==> src/rtl/flash_pkg.sv <==
`timescale 1ns/1ps
`default_nettype none
// ============================================================================
// Module   : flash_pkg
// Purpose  : Shared types and constants for the parallel NOR flash controller:
//            command op encodings, controller/bus-cycle state enums, the JEDEC
//            unlock address/data constants and a sequence-length helper.
// Ports    : none (package)
// Revision : 1.0 - initial release
// ============================================================================
package flash_pkg;

  // Host command encodings as carried on cmd_op.
  typedef enum logic [1:0] {
    OP_READ   = 2'd0,
    OP_PROG   = 2'd1,
    OP_SERASE = 2'd2,
    OP_CERASE = 2'd3
  } op_e;

  // Controller states.
  typedef enum logic [2:0] {
    RST_WAIT = 3'd0,
    IDLE     = 3'd1,
    SEQ      = 3'd2,
    POLL     = 3'd3,
    DONE     = 3'd4
  } state_e;

  // Phases of a single flash bus cycle.
  typedef enum logic [2:0] {
    PH_IDLE  = 3'd0,
    PH_SETUP = 3'd1,
    PH_PULSE = 3'd2,
    PH_HOLD  = 3'd3,
    PH_GAP   = 3'd4
  } phase_e;

  // Unlock-cycle addresses and command bytes.
  localparam logic [11:0] UNLOCK_ADDR_1    = 12'h555;
  localparam logic [11:0] UNLOCK_ADDR_2    = 12'h2AA;
  localparam logic [7:0]  UNLOCK_DATA_1    = 8'hAA;
  localparam logic [7:0]  UNLOCK_DATA_2    = 8'h55;
  localparam logic [7:0]  CMD_PROGRAM      = 8'hA0;
  localparam logic [7:0]  CMD_ERASE_SETUP  = 8'h80;
  localparam logic [7:0]  CMD_SECTOR_ERASE = 8'h30;
  localparam logic [7:0]  CMD_CHIP_ERASE   = 8'h10;

  // Clocks spent in POLL before ry_by is trusted (device needs time to
  // pull ry_by low after the final command write).
  localparam logic [2:0]  POLL_DELAY       = 3'd4;

  // Number of bus cycles issued for each operation.
  function automatic logic [2:0] seq_len(input op_e op);
    case (op)
      OP_READ: return 3'd1;
      OP_PROG: return 3'd4;
      default: return 3'd6;
    endcase
  endfunction

endpackage
`default_nettype wire

==> src/rtl/flash_if.sv <==
`timescale 1ns/1ps
`default_nettype none
// ============================================================================
// Module   : flash_if
// Purpose  : Host-side command/response bundle for flash_ctrl.
// Ports    : cmd_valid/cmd_ready handshake, cmd_op/cmd_addr/cmd_wdata command,
//            rd_valid/rd_data read return, done/err completion.
//            master = host side, slave = controller side.
// Revision : 1.0 - initial release
// ============================================================================
interface flash_if #(
  parameter int ADDR_W = 22,
  parameter int DATA_W = 16
) ();

  logic              cmd_valid;
  logic              cmd_ready;
  logic [1:0]        cmd_op;
  logic [ADDR_W-1:0] cmd_addr;
  logic [DATA_W-1:0] cmd_wdata;
  logic              rd_valid;
  logic [DATA_W-1:0] rd_data;
  logic              done;
  logic              err;

  modport master (
    output cmd_valid, cmd_op, cmd_addr, cmd_wdata,
    input  cmd_ready, rd_valid, rd_data, done, err
  );

  modport slave (
    input  cmd_valid, cmd_op, cmd_addr, cmd_wdata,
    output cmd_ready, rd_valid, rd_data, done, err
  );

endinterface
`default_nettype wire

==> src/rtl/flash_bus_cycle.sv <==
`timescale 1ns/1ps
`default_nettype none
// ============================================================================
// Module   : flash_bus_cycle
// Purpose  : Generates one asynchronous flash read or write cycle:
//            SETUP (ce_n low, addr/data stable) -> PULSE (oe_n or we_n low)
//            -> HOLD (strobes high, ce_n low) -> GAP (ce_n high, 1 clock).
// Ports    : clk, rst        - clock, synchronous active-high reset
//            start, rw       - launch request (taken only when idle), 1=write
//            addr, wdata     - cycle address and write data (captured at start)
//            dq_i            - flash read data
//            ce_n/oe_n/we_n  - registered active-low strobes
//            dq_oe, dq_o     - DQ drive enable and write data
//            bus_addr        - flash address
//            rdata           - read data captured on the last PULSE clock
//            busy            - cycle in progress
//            last            - high during the GAP clock (cycle complete)
// Revision : 1.0 - initial release
// ============================================================================
module flash_bus_cycle
  import flash_pkg::*;
#(
  parameter int ADDR_W  = 22,
  parameter int DATA_W  = 16,
  parameter int T_SETUP = 2,
  parameter int T_PULSE = 4,
  parameter int T_HOLD  = 2
) (
  input  logic              clk,
  input  logic              rst,
  input  logic              start,
  input  logic              rw,
  input  logic [ADDR_W-1:0] addr,
  input  logic [DATA_W-1:0] wdata,
  input  logic [DATA_W-1:0] dq_i,
  output logic              ce_n,
  output logic              oe_n,
  output logic              we_n,
  output logic              dq_oe,
  output logic [DATA_W-1:0] dq_o,
  output logic [ADDR_W-1:0] bus_addr,
  output logic [DATA_W-1:0] rdata,
  output logic              busy,
  output logic              last
);

  localparam int T_MAX0 = (T_SETUP > T_PULSE) ? T_SETUP : T_PULSE;
  localparam int T_MAX  = (T_MAX0 > T_HOLD) ? T_MAX0 : T_HOLD;
  localparam int CNT_W  = (T_MAX > 1) ? $clog2(T_MAX) : 1;

  localparam logic [CNT_W-1:0] SETUP_END = CNT_W'(T_SETUP - 1);
  localparam logic [CNT_W-1:0] PULSE_END = CNT_W'(T_PULSE - 1);
  localparam logic [CNT_W-1:0] HOLD_END  = CNT_W'(T_HOLD - 1);

  phase_e           phase;
  logic [CNT_W-1:0] cnt;
  logic             write_cycle;

  always_ff @(posedge clk) begin
    if (rst) begin
      phase       <= PH_IDLE;
      cnt         <= '0;
      write_cycle <= 1'b0;
      ce_n        <= 1'b1;
      oe_n        <= 1'b1;
      we_n        <= 1'b1;
      dq_oe       <= 1'b0;
      dq_o        <= '0;
      bus_addr    <= '0;
      rdata       <= '0;
      last        <= 1'b0;
    end else begin
      last <= 1'b0;
      case (phase)
        PH_IDLE: begin
          if (start) begin
            phase       <= PH_SETUP;
            cnt         <= '0;
            ce_n        <= 1'b0;
            bus_addr    <= addr;
            dq_o        <= wdata;
            dq_oe       <= rw;
            write_cycle <= rw;
          end
        end
        PH_SETUP: begin
          if (cnt == SETUP_END) begin
            phase <= PH_PULSE;
            cnt   <= '0;
            // Exactly one strobe goes low, chosen by cycle direction.
            we_n  <= ~write_cycle;
            oe_n  <= write_cycle;
          end else begin
            cnt <= cnt + 1'b1;
          end
        end
        PH_PULSE: begin
          if (cnt == PULSE_END) begin
            phase <= PH_HOLD;
            cnt   <= '0;
            we_n  <= 1'b1;
            oe_n  <= 1'b1;
            // Data is taken while oe_n is still low on the last pulse clock.
            if (!write_cycle) begin
              rdata <= dq_i;
            end
          end else begin
            cnt <= cnt + 1'b1;
          end
        end
        PH_HOLD: begin
          if (cnt == HOLD_END) begin
            phase <= PH_GAP;
            cnt   <= '0;
            ce_n  <= 1'b1;
            dq_oe <= 1'b0;
            last  <= 1'b1;
          end else begin
            cnt <= cnt + 1'b1;
          end
        end
        PH_GAP: begin
          phase <= PH_IDLE;
        end
        default: begin
          phase <= PH_IDLE;
        end
      endcase
    end
  end

  assign busy = (phase != PH_IDLE);

endmodule
`default_nettype wire

==> src/rtl/flash_ctrl.sv <==
`timescale 1ns/1ps
`default_nettype none
// ============================================================================
// Module   : flash_ctrl
// Purpose  : Parallel NOR flash controller. Accepts read / program / sector
//            erase / chip erase commands, issues the unlock write sequences
//            through flash_bus_cycle, polls ry_by with a saturating timeout and
//            drives the flash reset pin after power-up and after a timeout.
// Ports    : CLK50M, RST          - clock, synchronous active-high reset
//            host (flash_if.slave) - command handshake and responses
//            flash_addr, flash_dq_o, flash_dq_oe, flash_dq_i - address/data
//            flash_ce_n, flash_oe_n, flash_we_n, flash_rst_n - strobes
//            flash_ry_by           - device ready(1)/busy(0)
// Revision : 1.0 - initial release
// ============================================================================
module flash_ctrl
  import flash_pkg::*;
#(
  parameter int ADDR_W  = 22,
  parameter int DATA_W  = 16,
  parameter int T_SETUP = 2,
  parameter int T_PULSE = 4,
  parameter int T_HOLD  = 2,
  parameter int T_RST   = 100,
  parameter int TMO_W   = 24
) (
  input  logic              CLK50M,
  input  logic              RST,
  flash_if.slave            host,
  output logic [ADDR_W-1:0] flash_addr,
  output logic [DATA_W-1:0] flash_dq_o,
  output logic              flash_dq_oe,
  input  logic [DATA_W-1:0] flash_dq_i,
  input  logic              flash_ry_by,
  output logic              flash_ce_n,
  output logic              flash_oe_n,
  output logic              flash_we_n,
  output logic              flash_rst_n
);

  localparam int RST_CNT_W = (T_RST > 1) ? $clog2(T_RST) : 1;
  localparam logic [RST_CNT_W-1:0] RST_END = RST_CNT_W'(T_RST - 1);

  state_e               state;
  logic [RST_CNT_W-1:0] rst_cnt;
  logic [2:0]           step;
  logic [2:0]           poll_cnt;
  logic [TMO_W-1:0]     tmo_cnt;
  op_e                  op_lat;
  logic [ADDR_W-1:0]    addr_lat;
  logic [DATA_W-1:0]    wdata_lat;
  logic                 pending;

  logic                 cmd_ready_reg;
  logic                 rd_valid_reg;
  logic [DATA_W-1:0]    rd_data_reg;
  logic                 done_reg;
  logic                 err_reg;

  logic                 bus_start;
  logic                 bus_busy;
  logic                 bus_last;
  logic [DATA_W-1:0]    bus_rdata;
  logic [ADDR_W-1:0]    seq_addr;
  logic [DATA_W-1:0]    seq_data;
  logic                 seq_rw;

  // Address/data/direction for the current step of the latched command.
  always_comb begin
    seq_addr = addr_lat;
    seq_data = wdata_lat;
    seq_rw   = 1'b1;
    case (op_lat)
      OP_READ: begin
        seq_rw = 1'b0;
      end
      OP_PROG: begin
        case (step)
          3'd0:    begin seq_addr = ADDR_W'(UNLOCK_ADDR_1); seq_data = DATA_W'(UNLOCK_DATA_1); end
          3'd1:    begin seq_addr = ADDR_W'(UNLOCK_ADDR_2); seq_data = DATA_W'(UNLOCK_DATA_2); end
          3'd2:    begin seq_addr = ADDR_W'(UNLOCK_ADDR_1); seq_data = DATA_W'(CMD_PROGRAM);   end
          default: begin seq_addr = addr_lat;               seq_data = wdata_lat;              end
        endcase
      end
      default: begin
        case (step)
          3'd0:    begin seq_addr = ADDR_W'(UNLOCK_ADDR_1); seq_data = DATA_W'(UNLOCK_DATA_1);   end
          3'd1:    begin seq_addr = ADDR_W'(UNLOCK_ADDR_2); seq_data = DATA_W'(UNLOCK_DATA_2);   end
          3'd2:    begin seq_addr = ADDR_W'(UNLOCK_ADDR_1); seq_data = DATA_W'(CMD_ERASE_SETUP); end
          3'd3:    begin seq_addr = ADDR_W'(UNLOCK_ADDR_1); seq_data = DATA_W'(UNLOCK_DATA_1);   end
          3'd4:    begin seq_addr = ADDR_W'(UNLOCK_ADDR_2); seq_data = DATA_W'(UNLOCK_DATA_2);   end
          default: begin
            if (op_lat == OP_CERASE) begin
              seq_addr = ADDR_W'(UNLOCK_ADDR_1);
              seq_data = DATA_W'(CMD_CHIP_ERASE);
            end else begin
              seq_addr = addr_lat;
              seq_data = DATA_W'(CMD_SECTOR_ERASE);
            end
          end
        endcase
      end
    endcase
  end

  // A pending step launches as soon as the bus engine is idle.
  assign bus_start = pending && !bus_busy;

  always_ff @(posedge CLK50M) begin
    if (RST) begin
      state         <= RST_WAIT;
      rst_cnt       <= '0;
      step          <= '0;
      poll_cnt      <= '0;
      tmo_cnt       <= '0;
      op_lat        <= OP_READ;
      addr_lat      <= '0;
      wdata_lat     <= '0;
      pending       <= 1'b0;
      flash_rst_n   <= 1'b0;
      cmd_ready_reg <= 1'b0;
      rd_valid_reg  <= 1'b0;
      rd_data_reg   <= '0;
      done_reg      <= 1'b0;
      err_reg       <= 1'b0;
    end else begin
      rd_valid_reg <= 1'b0;
      done_reg     <= 1'b0;
      if (bus_start) begin
        pending <= 1'b0;
      end
      case (state)
        RST_WAIT: begin
          if (rst_cnt == RST_END) begin
            rst_cnt       <= '0;
            flash_rst_n   <= 1'b1;
            cmd_ready_reg <= 1'b1;
            state         <= IDLE;
          end else begin
            rst_cnt <= rst_cnt + 1'b1;
          end
        end
        IDLE: begin
          if (host.cmd_valid && cmd_ready_reg) begin
            op_lat        <= op_e'(host.cmd_op);
            addr_lat      <= host.cmd_addr;
            wdata_lat     <= host.cmd_wdata;
            step          <= '0;
            pending       <= 1'b1;
            cmd_ready_reg <= 1'b0;
            state         <= SEQ;
          end
        end
        SEQ: begin
          if (bus_last) begin
            if (step == seq_len(op_lat) - 3'd1) begin
              if (op_lat == OP_READ) begin
                rd_valid_reg <= 1'b1;
                rd_data_reg  <= bus_rdata;
                done_reg     <= 1'b1;
                err_reg      <= 1'b0;
                state        <= DONE;
              end else begin
                poll_cnt <= '0;
                tmo_cnt  <= '0;
                state    <= POLL;
              end
            end else begin
              step    <= step + 3'd1;
              pending <= 1'b1;
            end
          end
        end
        POLL: begin
          if ((poll_cnt == POLL_DELAY) && flash_ry_by) begin
            done_reg <= 1'b1;
            err_reg  <= 1'b0;
            state    <= DONE;
          end else if (&tmo_cnt) begin
            done_reg <= 1'b1;
            err_reg  <= 1'b1;
            state    <= DONE;
          end else begin
            tmo_cnt <= tmo_cnt + 1'b1;
            if (poll_cnt != POLL_DELAY) begin
              poll_cnt <= poll_cnt + 3'd1;
            end
          end
        end
        DONE: begin
          err_reg <= 1'b0;
          // A timed-out device is reset before new commands are accepted.
          if (err_reg) begin
            flash_rst_n <= 1'b0;
            rst_cnt     <= '0;
            state       <= RST_WAIT;
          end else begin
            cmd_ready_reg <= 1'b1;
            state         <= IDLE;
          end
        end
        default: begin
          state <= RST_WAIT;
        end
      endcase
    end
  end

  assign host.cmd_ready = cmd_ready_reg;
  assign host.rd_valid  = rd_valid_reg;
  assign host.rd_data   = rd_data_reg;
  assign host.done      = done_reg;
  assign host.err       = err_reg;

  flash_bus_cycle #(
    .ADDR_W  (ADDR_W),
    .DATA_W  (DATA_W),
    .T_SETUP (T_SETUP),
    .T_PULSE (T_PULSE),
    .T_HOLD  (T_HOLD)
  ) u_bus_cycle (
    .clk      (CLK50M),
    .rst      (RST),
    .start    (bus_start),
    .rw       (seq_rw),
    .addr     (seq_addr),
    .wdata    (seq_data),
    .dq_i     (flash_dq_i),
    .ce_n     (flash_ce_n),
    .oe_n     (flash_oe_n),
    .we_n     (flash_we_n),
    .dq_oe    (flash_dq_oe),
    .dq_o     (flash_dq_o),
    .bus_addr (flash_addr),
    .rdata    (bus_rdata),
    .busy     (bus_busy),
    .last     (bus_last)
  );

endmodule
`default_nettype wire

==> src/flat_wrapper.sv <==
// flat-port wrapper written by rule: the top's interface ports become plain ports
module flash_ctrl_flat import flash_pkg::*;
#(
  parameter int ADDR_W  = 22,
  parameter int DATA_W  = 16,
  parameter int T_SETUP = 2,
  parameter int T_PULSE = 4,
  parameter int T_HOLD  = 2,
  parameter int T_RST   = 100,
  parameter int TMO_W   = 24
)
  (CLK50M, RST, flash_addr, flash_dq_o, flash_dq_oe, flash_dq_i, flash_ry_by, flash_ce_n, flash_oe_n, flash_we_n, flash_rst_n, host_cmd_valid, host_cmd_op, host_cmd_addr, host_cmd_wdata, host_cmd_ready, host_rd_valid, host_rd_data, host_done, host_err);
  flash_if #(.ADDR_W(ADDR_W), .DATA_W(DATA_W)) host_i ();
  input  logic CLK50M;
  input  logic RST;
  output logic [ADDR_W-1:0] flash_addr;
  output logic [DATA_W-1:0] flash_dq_o;
  output logic flash_dq_oe;
  input  logic [DATA_W-1:0] flash_dq_i;
  input  logic flash_ry_by;
  output logic flash_ce_n;
  output logic flash_oe_n;
  output logic flash_we_n;
  output logic flash_rst_n;
  input wire logic [$bits(host_i.cmd_valid)-1:0] host_cmd_valid;
  input wire logic [$bits(host_i.cmd_op)-1:0] host_cmd_op;
  input wire logic [$bits(host_i.cmd_addr)-1:0] host_cmd_addr;
  input wire logic [$bits(host_i.cmd_wdata)-1:0] host_cmd_wdata;
  output wire logic [$bits(host_i.cmd_ready)-1:0] host_cmd_ready;
  output wire logic [$bits(host_i.rd_valid)-1:0] host_rd_valid;
  output wire logic [$bits(host_i.rd_data)-1:0] host_rd_data;
  output wire logic [$bits(host_i.done)-1:0] host_done;
  output wire logic [$bits(host_i.err)-1:0] host_err;
  assign host_i.cmd_valid = host_cmd_valid;
  assign host_i.cmd_op = host_cmd_op;
  assign host_i.cmd_addr = host_cmd_addr;
  assign host_i.cmd_wdata = host_cmd_wdata;
  assign host_cmd_ready = host_i.cmd_ready;
  assign host_rd_valid = host_i.rd_valid;
  assign host_rd_data = host_i.rd_data;
  assign host_done = host_i.done;
  assign host_err = host_i.err;
  flash_ctrl #(.ADDR_W(ADDR_W), .DATA_W(DATA_W), .T_SETUP(T_SETUP), .T_PULSE(T_PULSE), .T_HOLD(T_HOLD), .T_RST(T_RST), .TMO_W(TMO_W)) u_core (.CLK50M(CLK50M), .RST(RST), .host(host_i), .flash_addr(flash_addr), .flash_dq_o(flash_dq_o), .flash_dq_oe(flash_dq_oe), .flash_dq_i(flash_dq_i), .flash_ry_by(flash_ry_by), .flash_ce_n(flash_ce_n), .flash_oe_n(flash_oe_n), .flash_we_n(flash_we_n), .flash_rst_n(flash_rst_n));
endmodule
==> config.mk <==
export PLATFORM = ihp-sg13g2
export DESIGN_NAME = flash_ctrl_flat
export DESIGN_NICKNAME = d
export VERILOG_FILES = /design/src/rtl/flash_pkg.sv /design/src/rtl/flash_if.sv /design/src/rtl/flash_bus_cycle.sv /design/src/rtl/flash_ctrl.sv /design/src/flat_wrapper.sv
export SDC_FILE = /design/constraint.sdc
export NUM_CORES = 1
export LEC_CHECK = 0
export BUFFER_PORTS_ARGS = -buffer_cell sg13g2_buf_2
export CAP_MARGIN = 20
export CORE_ASPECT_RATIO = 0.75
export CORE_MARGIN = 20
export CORE_UTILIZATION = 45
export DETAILED_ROUTE_END_ITERATION = 8
export PLACE_DENSITY = 0.69
export REMOVE_ABC_BUFFERS = 1
export SKIP_CTS_REPAIR_TIMING = 1
export SYNTH_ARGS = -nofsm -noshare
export SYNTH_HDL_FRONTEND = slang
export SYNTH_SLANG_ARGS = --single-unit
==> constraint.sdc <==
create_clock -name CLK50M -period 1.2 [get_ports CLK50M]
set_input_delay 0.06 -clock CLK50M [delete_from_list [all_inputs] [get_ports CLK50M]]
set_output_delay 0.06 -clock CLK50M [all_outputs]
set_load 0.05 [all_outputs]
==> After elaboration in Yosys (flattened, before gate mapping) <==
Index checks and enable logic that the tools add are counted.
{ "word_totals": {"register_bits": 167, "in_bits": 60} }
{ "classes": {"add_sub_neg": 6, "eq_ne": 36, "muxes": 86, "bitwise": 3, "n_reduce_logical": 41} }
{ "ops": {"columns": ["op", "count"], "rows": [
  ["$pmux 22 s2", 3],
  ["$mux 24", 5],
  ["$pmux 16 s3", 2],
  ["$mux 3", 23],
  ["$pmux 24 s2", 1],
  ["$pmux 16 s2", 1],
  ["$mux 1", 28],
  ["$add 24x1->24 const B", 1],
  ["$reduce_and 24->1", 1],
  ["$mux 22", 1],
  ["$eq 3x2->1 const B", 6],
  ["$ne 2x2->1 const B", 9],
  ["$pmux 3 s2", 3],
  ["$reduce_and 4->1", 4],
  ["$pmux 3 s5", 1],
  ["$mux 7", 2],
  ["$ne 2x1->1 const B", 7],
  ["$pmux 1 s2", 7],
  ["$pmux 7 s2", 1],
  ["$pmux 3 s4", 1],
  ["$reduce_and 3->1", 4],
  ["$reduce_bool 3->1", 4],
  ["$reduce_or 2->1", 6],
  ["$reduce_and 5->1", 2],
  ["26 further kinds", 49]
]} }

==> Longest topological paths before layout <==
{ "logic_depth": {"depth_word": 10, "mapped_depth": 10, "ltp_nobuf": 5} }

==> Modules after synthesis <==
From an unflattened synthesis, not the netlist that was laid out.
{ "hier_totals": {"cells_unflattened": 967, "area_unflattened_um2": 15320.5} }
{ "modules_own_cells": {"columns": ["module", "instances", "cells_each", "area_each_um2", "seq_area_each_um2"], "rows": [
  ["flash_ctrl", 1, 661, 9911.8, 4996.9],
  ["flash_bus_cycle", 1, 306, 5408.7, 3184.3]
]} }

==> Least setup slack after synthesis <==
No wires, ideal clock.
{ "synth_timing": {"path_type": "reg-to-reg", "from": "reg u_core.tmo_cnt[1]", "to": "reg u_core.tmo_cnt[3]", "arrival_ns": 1.133, "required_time_ns": 1.072, "slack_ns": -0.061, "stages_incl_launch_ff": 9, "path_buffers": 3, "period_less_slack_ns": 1.261, "path_cell_list": "dfrbpq_1 > buf_8 > nand3_1 > nor4_2 > a21o_2 > buf_8 > nand2_2 > buf_8 > a22oi_1"} }
{ "synth_between": {"elab_chain_cells": 4, "elab_cells_between_ends": 7} }
{ "synth_rtl": {"columns": ["element", "line_no", "text"], "rows": [
  ["start: declaration", "flash_ctrl.sv:48", "logic [TMO_W-1:0] tmo_cnt;"],
  ["start signal: assignment", "flash_ctrl.sv:184", "tmo_cnt <= tmo_cnt + 1'b1;"],
  ["$add 24x1->24", "flash_ctrl.sv:184", null],
  ["$mux 24", "flash_ctrl.sv:179", "end else if (&tmo_cnt) begin"],
  ["$mux 24", "flash_ctrl.sv:175", "if ((poll_cnt == POLL_DELAY) && flash_ry_by) begin"],
  ["$pmux 24 s2", "flash_ctrl.sv:132", "case (state)"]
]} }
Several ways; a longest one is shown, not always the timed one. The select of a mux whose other input is x is not followed.
A chain may end at the register's enable or synchronous reset.

==> Worst setup path in the final report <==
{ "layout_timing": {"from": "reg u_core.tmo_cnt[6]", "to": "reg u_core.tmo_cnt[1]"} }
{ "layout_between": {"elab_chain_cells": 3} }
{ "layout_rtl": {"columns": ["element", "line_no"], "rows": [
  ["$reduce_and 24->1", "flash_ctrl.sv:179"],
  ["$ne 2x2->1 (no line)", null],
  ["$reduce_and 6->1 (no line)", null]
]} }
Every way passes these cells.

==> metrics <==
initial antenna violation count=0; CTS root buffer=buf_8; Max transition margin=roughly nine tenths; HP Start=RST; Die Area=a little over 0.05 mm2; Setup WS post-layout=-0.111 ns; post-route clock period utilization=109%; Metal3 wire len=14800 um; Final #Nets=1529; WL/cell=22.1 um; DPL Wire Length=approximately 24000 um; syn avg cell area=15.8 um2; worst-case reg-to-reg path depth=9; FF+latch count, synth=167; WL Metal4=between 500 and 600 um; worst stage delay on the critical path=0.18 ns; status=finished, violations left; Ports=between 100 and 150; Worst Hold Depth=3; worst-margin pin slew=about 0.29 ns; RePlAce Congestion=around 0.54; final hold vios=1; clock insertion delay at the later pin of the skew report=0.37 ns; Overflow after GRT=0; RSZ-0062 raised after global routing=yes; crit path kind=flop to flop; final cell count without fillers=approximately 1500; routed length on Metal2=between 15000 and 20000 um; Top Layer Used=Metal4; ys flop type=dfrbpq_1; Final Max Slew Viols=0; # diodes=0; Largest register FFs=24; FMAX=roughly 0.76 GHz; Syn Std Cell Area=around 0.015 mm2; Fin Clk Skew=about 0.011 ns; first-pass GRT wire length=50400 um; Clock Pin Slew Worst Setup and Hold Paths=about 0.03 ns; R2R Path End=u_core.tmo_cnt[1]; Peak VDD IR=between 15000 and 20000 uV; CP startpoint kind=flop; Layout area overhead=39.5%; Final Hold Slack=-0.00904 ns; setup tns final=-1.56 ns; I/O Buffers=roughly 120; pwr dens=~650 mW/mm2; vias in the first global route=between 7000 and 8000; Pleak=a little under 900 nW; placed insts=approximately 1300; gr usage total=8.43%; Final setup viols=29; sequential area share after synthesis=approximately 54%; Worst R2R Setup Slack=-0.11 ns; largest registers=u_core.tmo_cnt (24), u_core.addr_lat (22), u_core.u_bus_cycle.bus_addr (22); largest net degree at the start of global routing=17; Reg with most FFs=u_core.tmo_cnt; commonest non-fill, non-tap cells in the layout=195 x nand2_1, 167 x tiehi, 157 x dfrbpq_1; # rows=41; crit end category=flop; Via density=between 5 and 6; WL final=between 30000 and 40000 um; Placed Instance Area=between 0.015 and 0.02 mm2; WHS Endpoint=u_core.poll_cnt[1]; Tap Cells=0; max cap viols=0; drt initial violations=between 300 and 400; WP data required=roughly 1.5 ns; critical path arrival=~1.6 ns; Cell Chain, Critical Path=nand4_1, buf_2, nor4_2, buf_8, a221oi_1, buf_2, buf_8, a22oi_1, o21ai_1; DRC=0; failing checks=negative hold slack, max-fanout violations, negative setup slack; crit path max fanout=8; die height=approximately 200 um; H-tree depth=5; Unique masters post-synth=36; FF-to-FF Start=u_core.tmo_cnt[6]; final instance area=0.0213 mm2; Tmin final=~1.3 ns; max-fanout violation count=1; worst hold path type=input port to flop; Synth warnings=1; commonest non-fill, non-tap cell in the layout=nand2_1; CTS Buffer Depth=3; critical path's slowest cell=dfrbpq_1; Die Span X=252 um; Num CTS Buffers=49; Initial Utilization=between 40% and 50%; Num Clock Sinks=167; layout cell share with drive strength beyond 1=around a fifth; Core Box Area=around 0.033 mm2; Vias=around 7800; drt pass-1 iters=4; cell count after synthesis=a little under 1000; Routed Antenna Nets=0; TritonCTS clock tree=built
==> power breakdown <==
part           switching [W]  internal, W
Clock                0.00185      0.00397
Combinational       0.000184     0.000191
Sequential         0.0000107      0.00755
Total                0.00205       0.0117
==> how the worst max path moves through the flow <==
| stage | from | endpoint | slack (ns) | depth (start not counted) |
|---|---|---|---|---|
| 3_5_place_dp | u_core.tmo_cnt[2] | u_core.tmo_cnt[2] | -0.14 | 8 |
| 4_1_cts | u_core.tmo_cnt[2] | u_core.tmo_cnt[2] | -0.16 | 8 |
| 6_report | u_core.tmo_cnt[6] | u_core.tmo_cnt[1] | -0.11 | 9 |
| 2_1_floorplan | u_core.host.cmd_ready | u_core.state[1] | -0.48 | 4 |
| 5_1_grt | u_core.tmo_cnt[3] | u_core.tmo_cnt[22] | -0.18 | 8 |
| 3_3_place_gp | u_core.tmo_cnt[2] | u_core.tmo_cnt[13] | -0.08 | 8 |
==> critical path, delay by kind of cell (launching register included) <==
family | cells | cell delay (ns)
buf+inv | 4 | 0.50
simple gates | 2 | 0.29
compound gates | 3 | 0.20
flops | 1 | 0.18
==> cells in the mapped netlist, types with 3 or more instances <==
master | count | share of area (%)
nand2_1 | 196 | 9.3
dfrbpq_1 | 167 | 54
a21oi_1 | 150 | 8.9
nor2_1 | 54 | 2.6
o21ai_1 | 53 | 3.2
buf_1 | 48 | 2.3
nand3_1 | 45 | 2.7
inv_1 | 44 | 1.6
a22oi_1 | 35 | 2.5
buf_2 | 18 | 1.1
nor3_1 | 17 | 1.0
nand4_1 | 15 | 1.1
and2_1 | 14 | 0.83
or2_1 | 14 | 0.83
nand2b_1 | 13 | 0.77
nor2b_1 | 10 | 0.60
mux2_1 | 8 | 0.95
nand3b_1 | 8 | 0.67
buf_4 | 7 | 0.67
buf_8 | 7 | 1.1
a21o_1 | 6 | 0.50
a21oi_2 | 5 | 0.48
a221oi_1 | 5 | 0.48
and3_1 | 4 | 0.33
or4_1 | 3 | 0.29
xnor2_1 | 3 | 0.29
==> per-layer routing <==
metal   vias up  track usage, %
Metal4        0          0.0177
Metal3       88            14.1
Metal1     4257               -
Metal2     3482            20.4
Metal5        -               0
==> layout make-up <==
class | count | area, um2
inverters | 44 | 240
multi-input cells | 671 | 6170
clock buffers | 49 | 1500
clock inverters | 7 | 38.1
repair buffers | 369 | 3890
tie cells | 167 | 1210
flip-flops and latches | 167 | 8200
fillers | 1654 | 11600
==> metrics by stage <==
step	power [W]	hold WS [ns]	setup slack, ns	utilization (%)
finish	0.0138	-0.00904	-0.111	64.6
global route	0.0141	0.0157	-0.180	64.6
CTS	0.0137	-0.189	-0.160	60.4
detailed placement	0.00787	0.233	-0.144	55.7
global placement	0.00787	0.230	-0.0763	55.7
floorplan	0.00772	0.113	-0.475	-
==> logic make-up after synthesis <==
group / synth area share (%)
AND/OR/NAND/NOR: 22.0
other: 0.0476
XOR/XNOR: 0.476
buffers and inverters: 6.68
flip-flops: 53.7
multiplexers: 0.953
AO/OA/AOI/OAI: 16.1
Note: power is estimated with default switching activity, not from simulation.
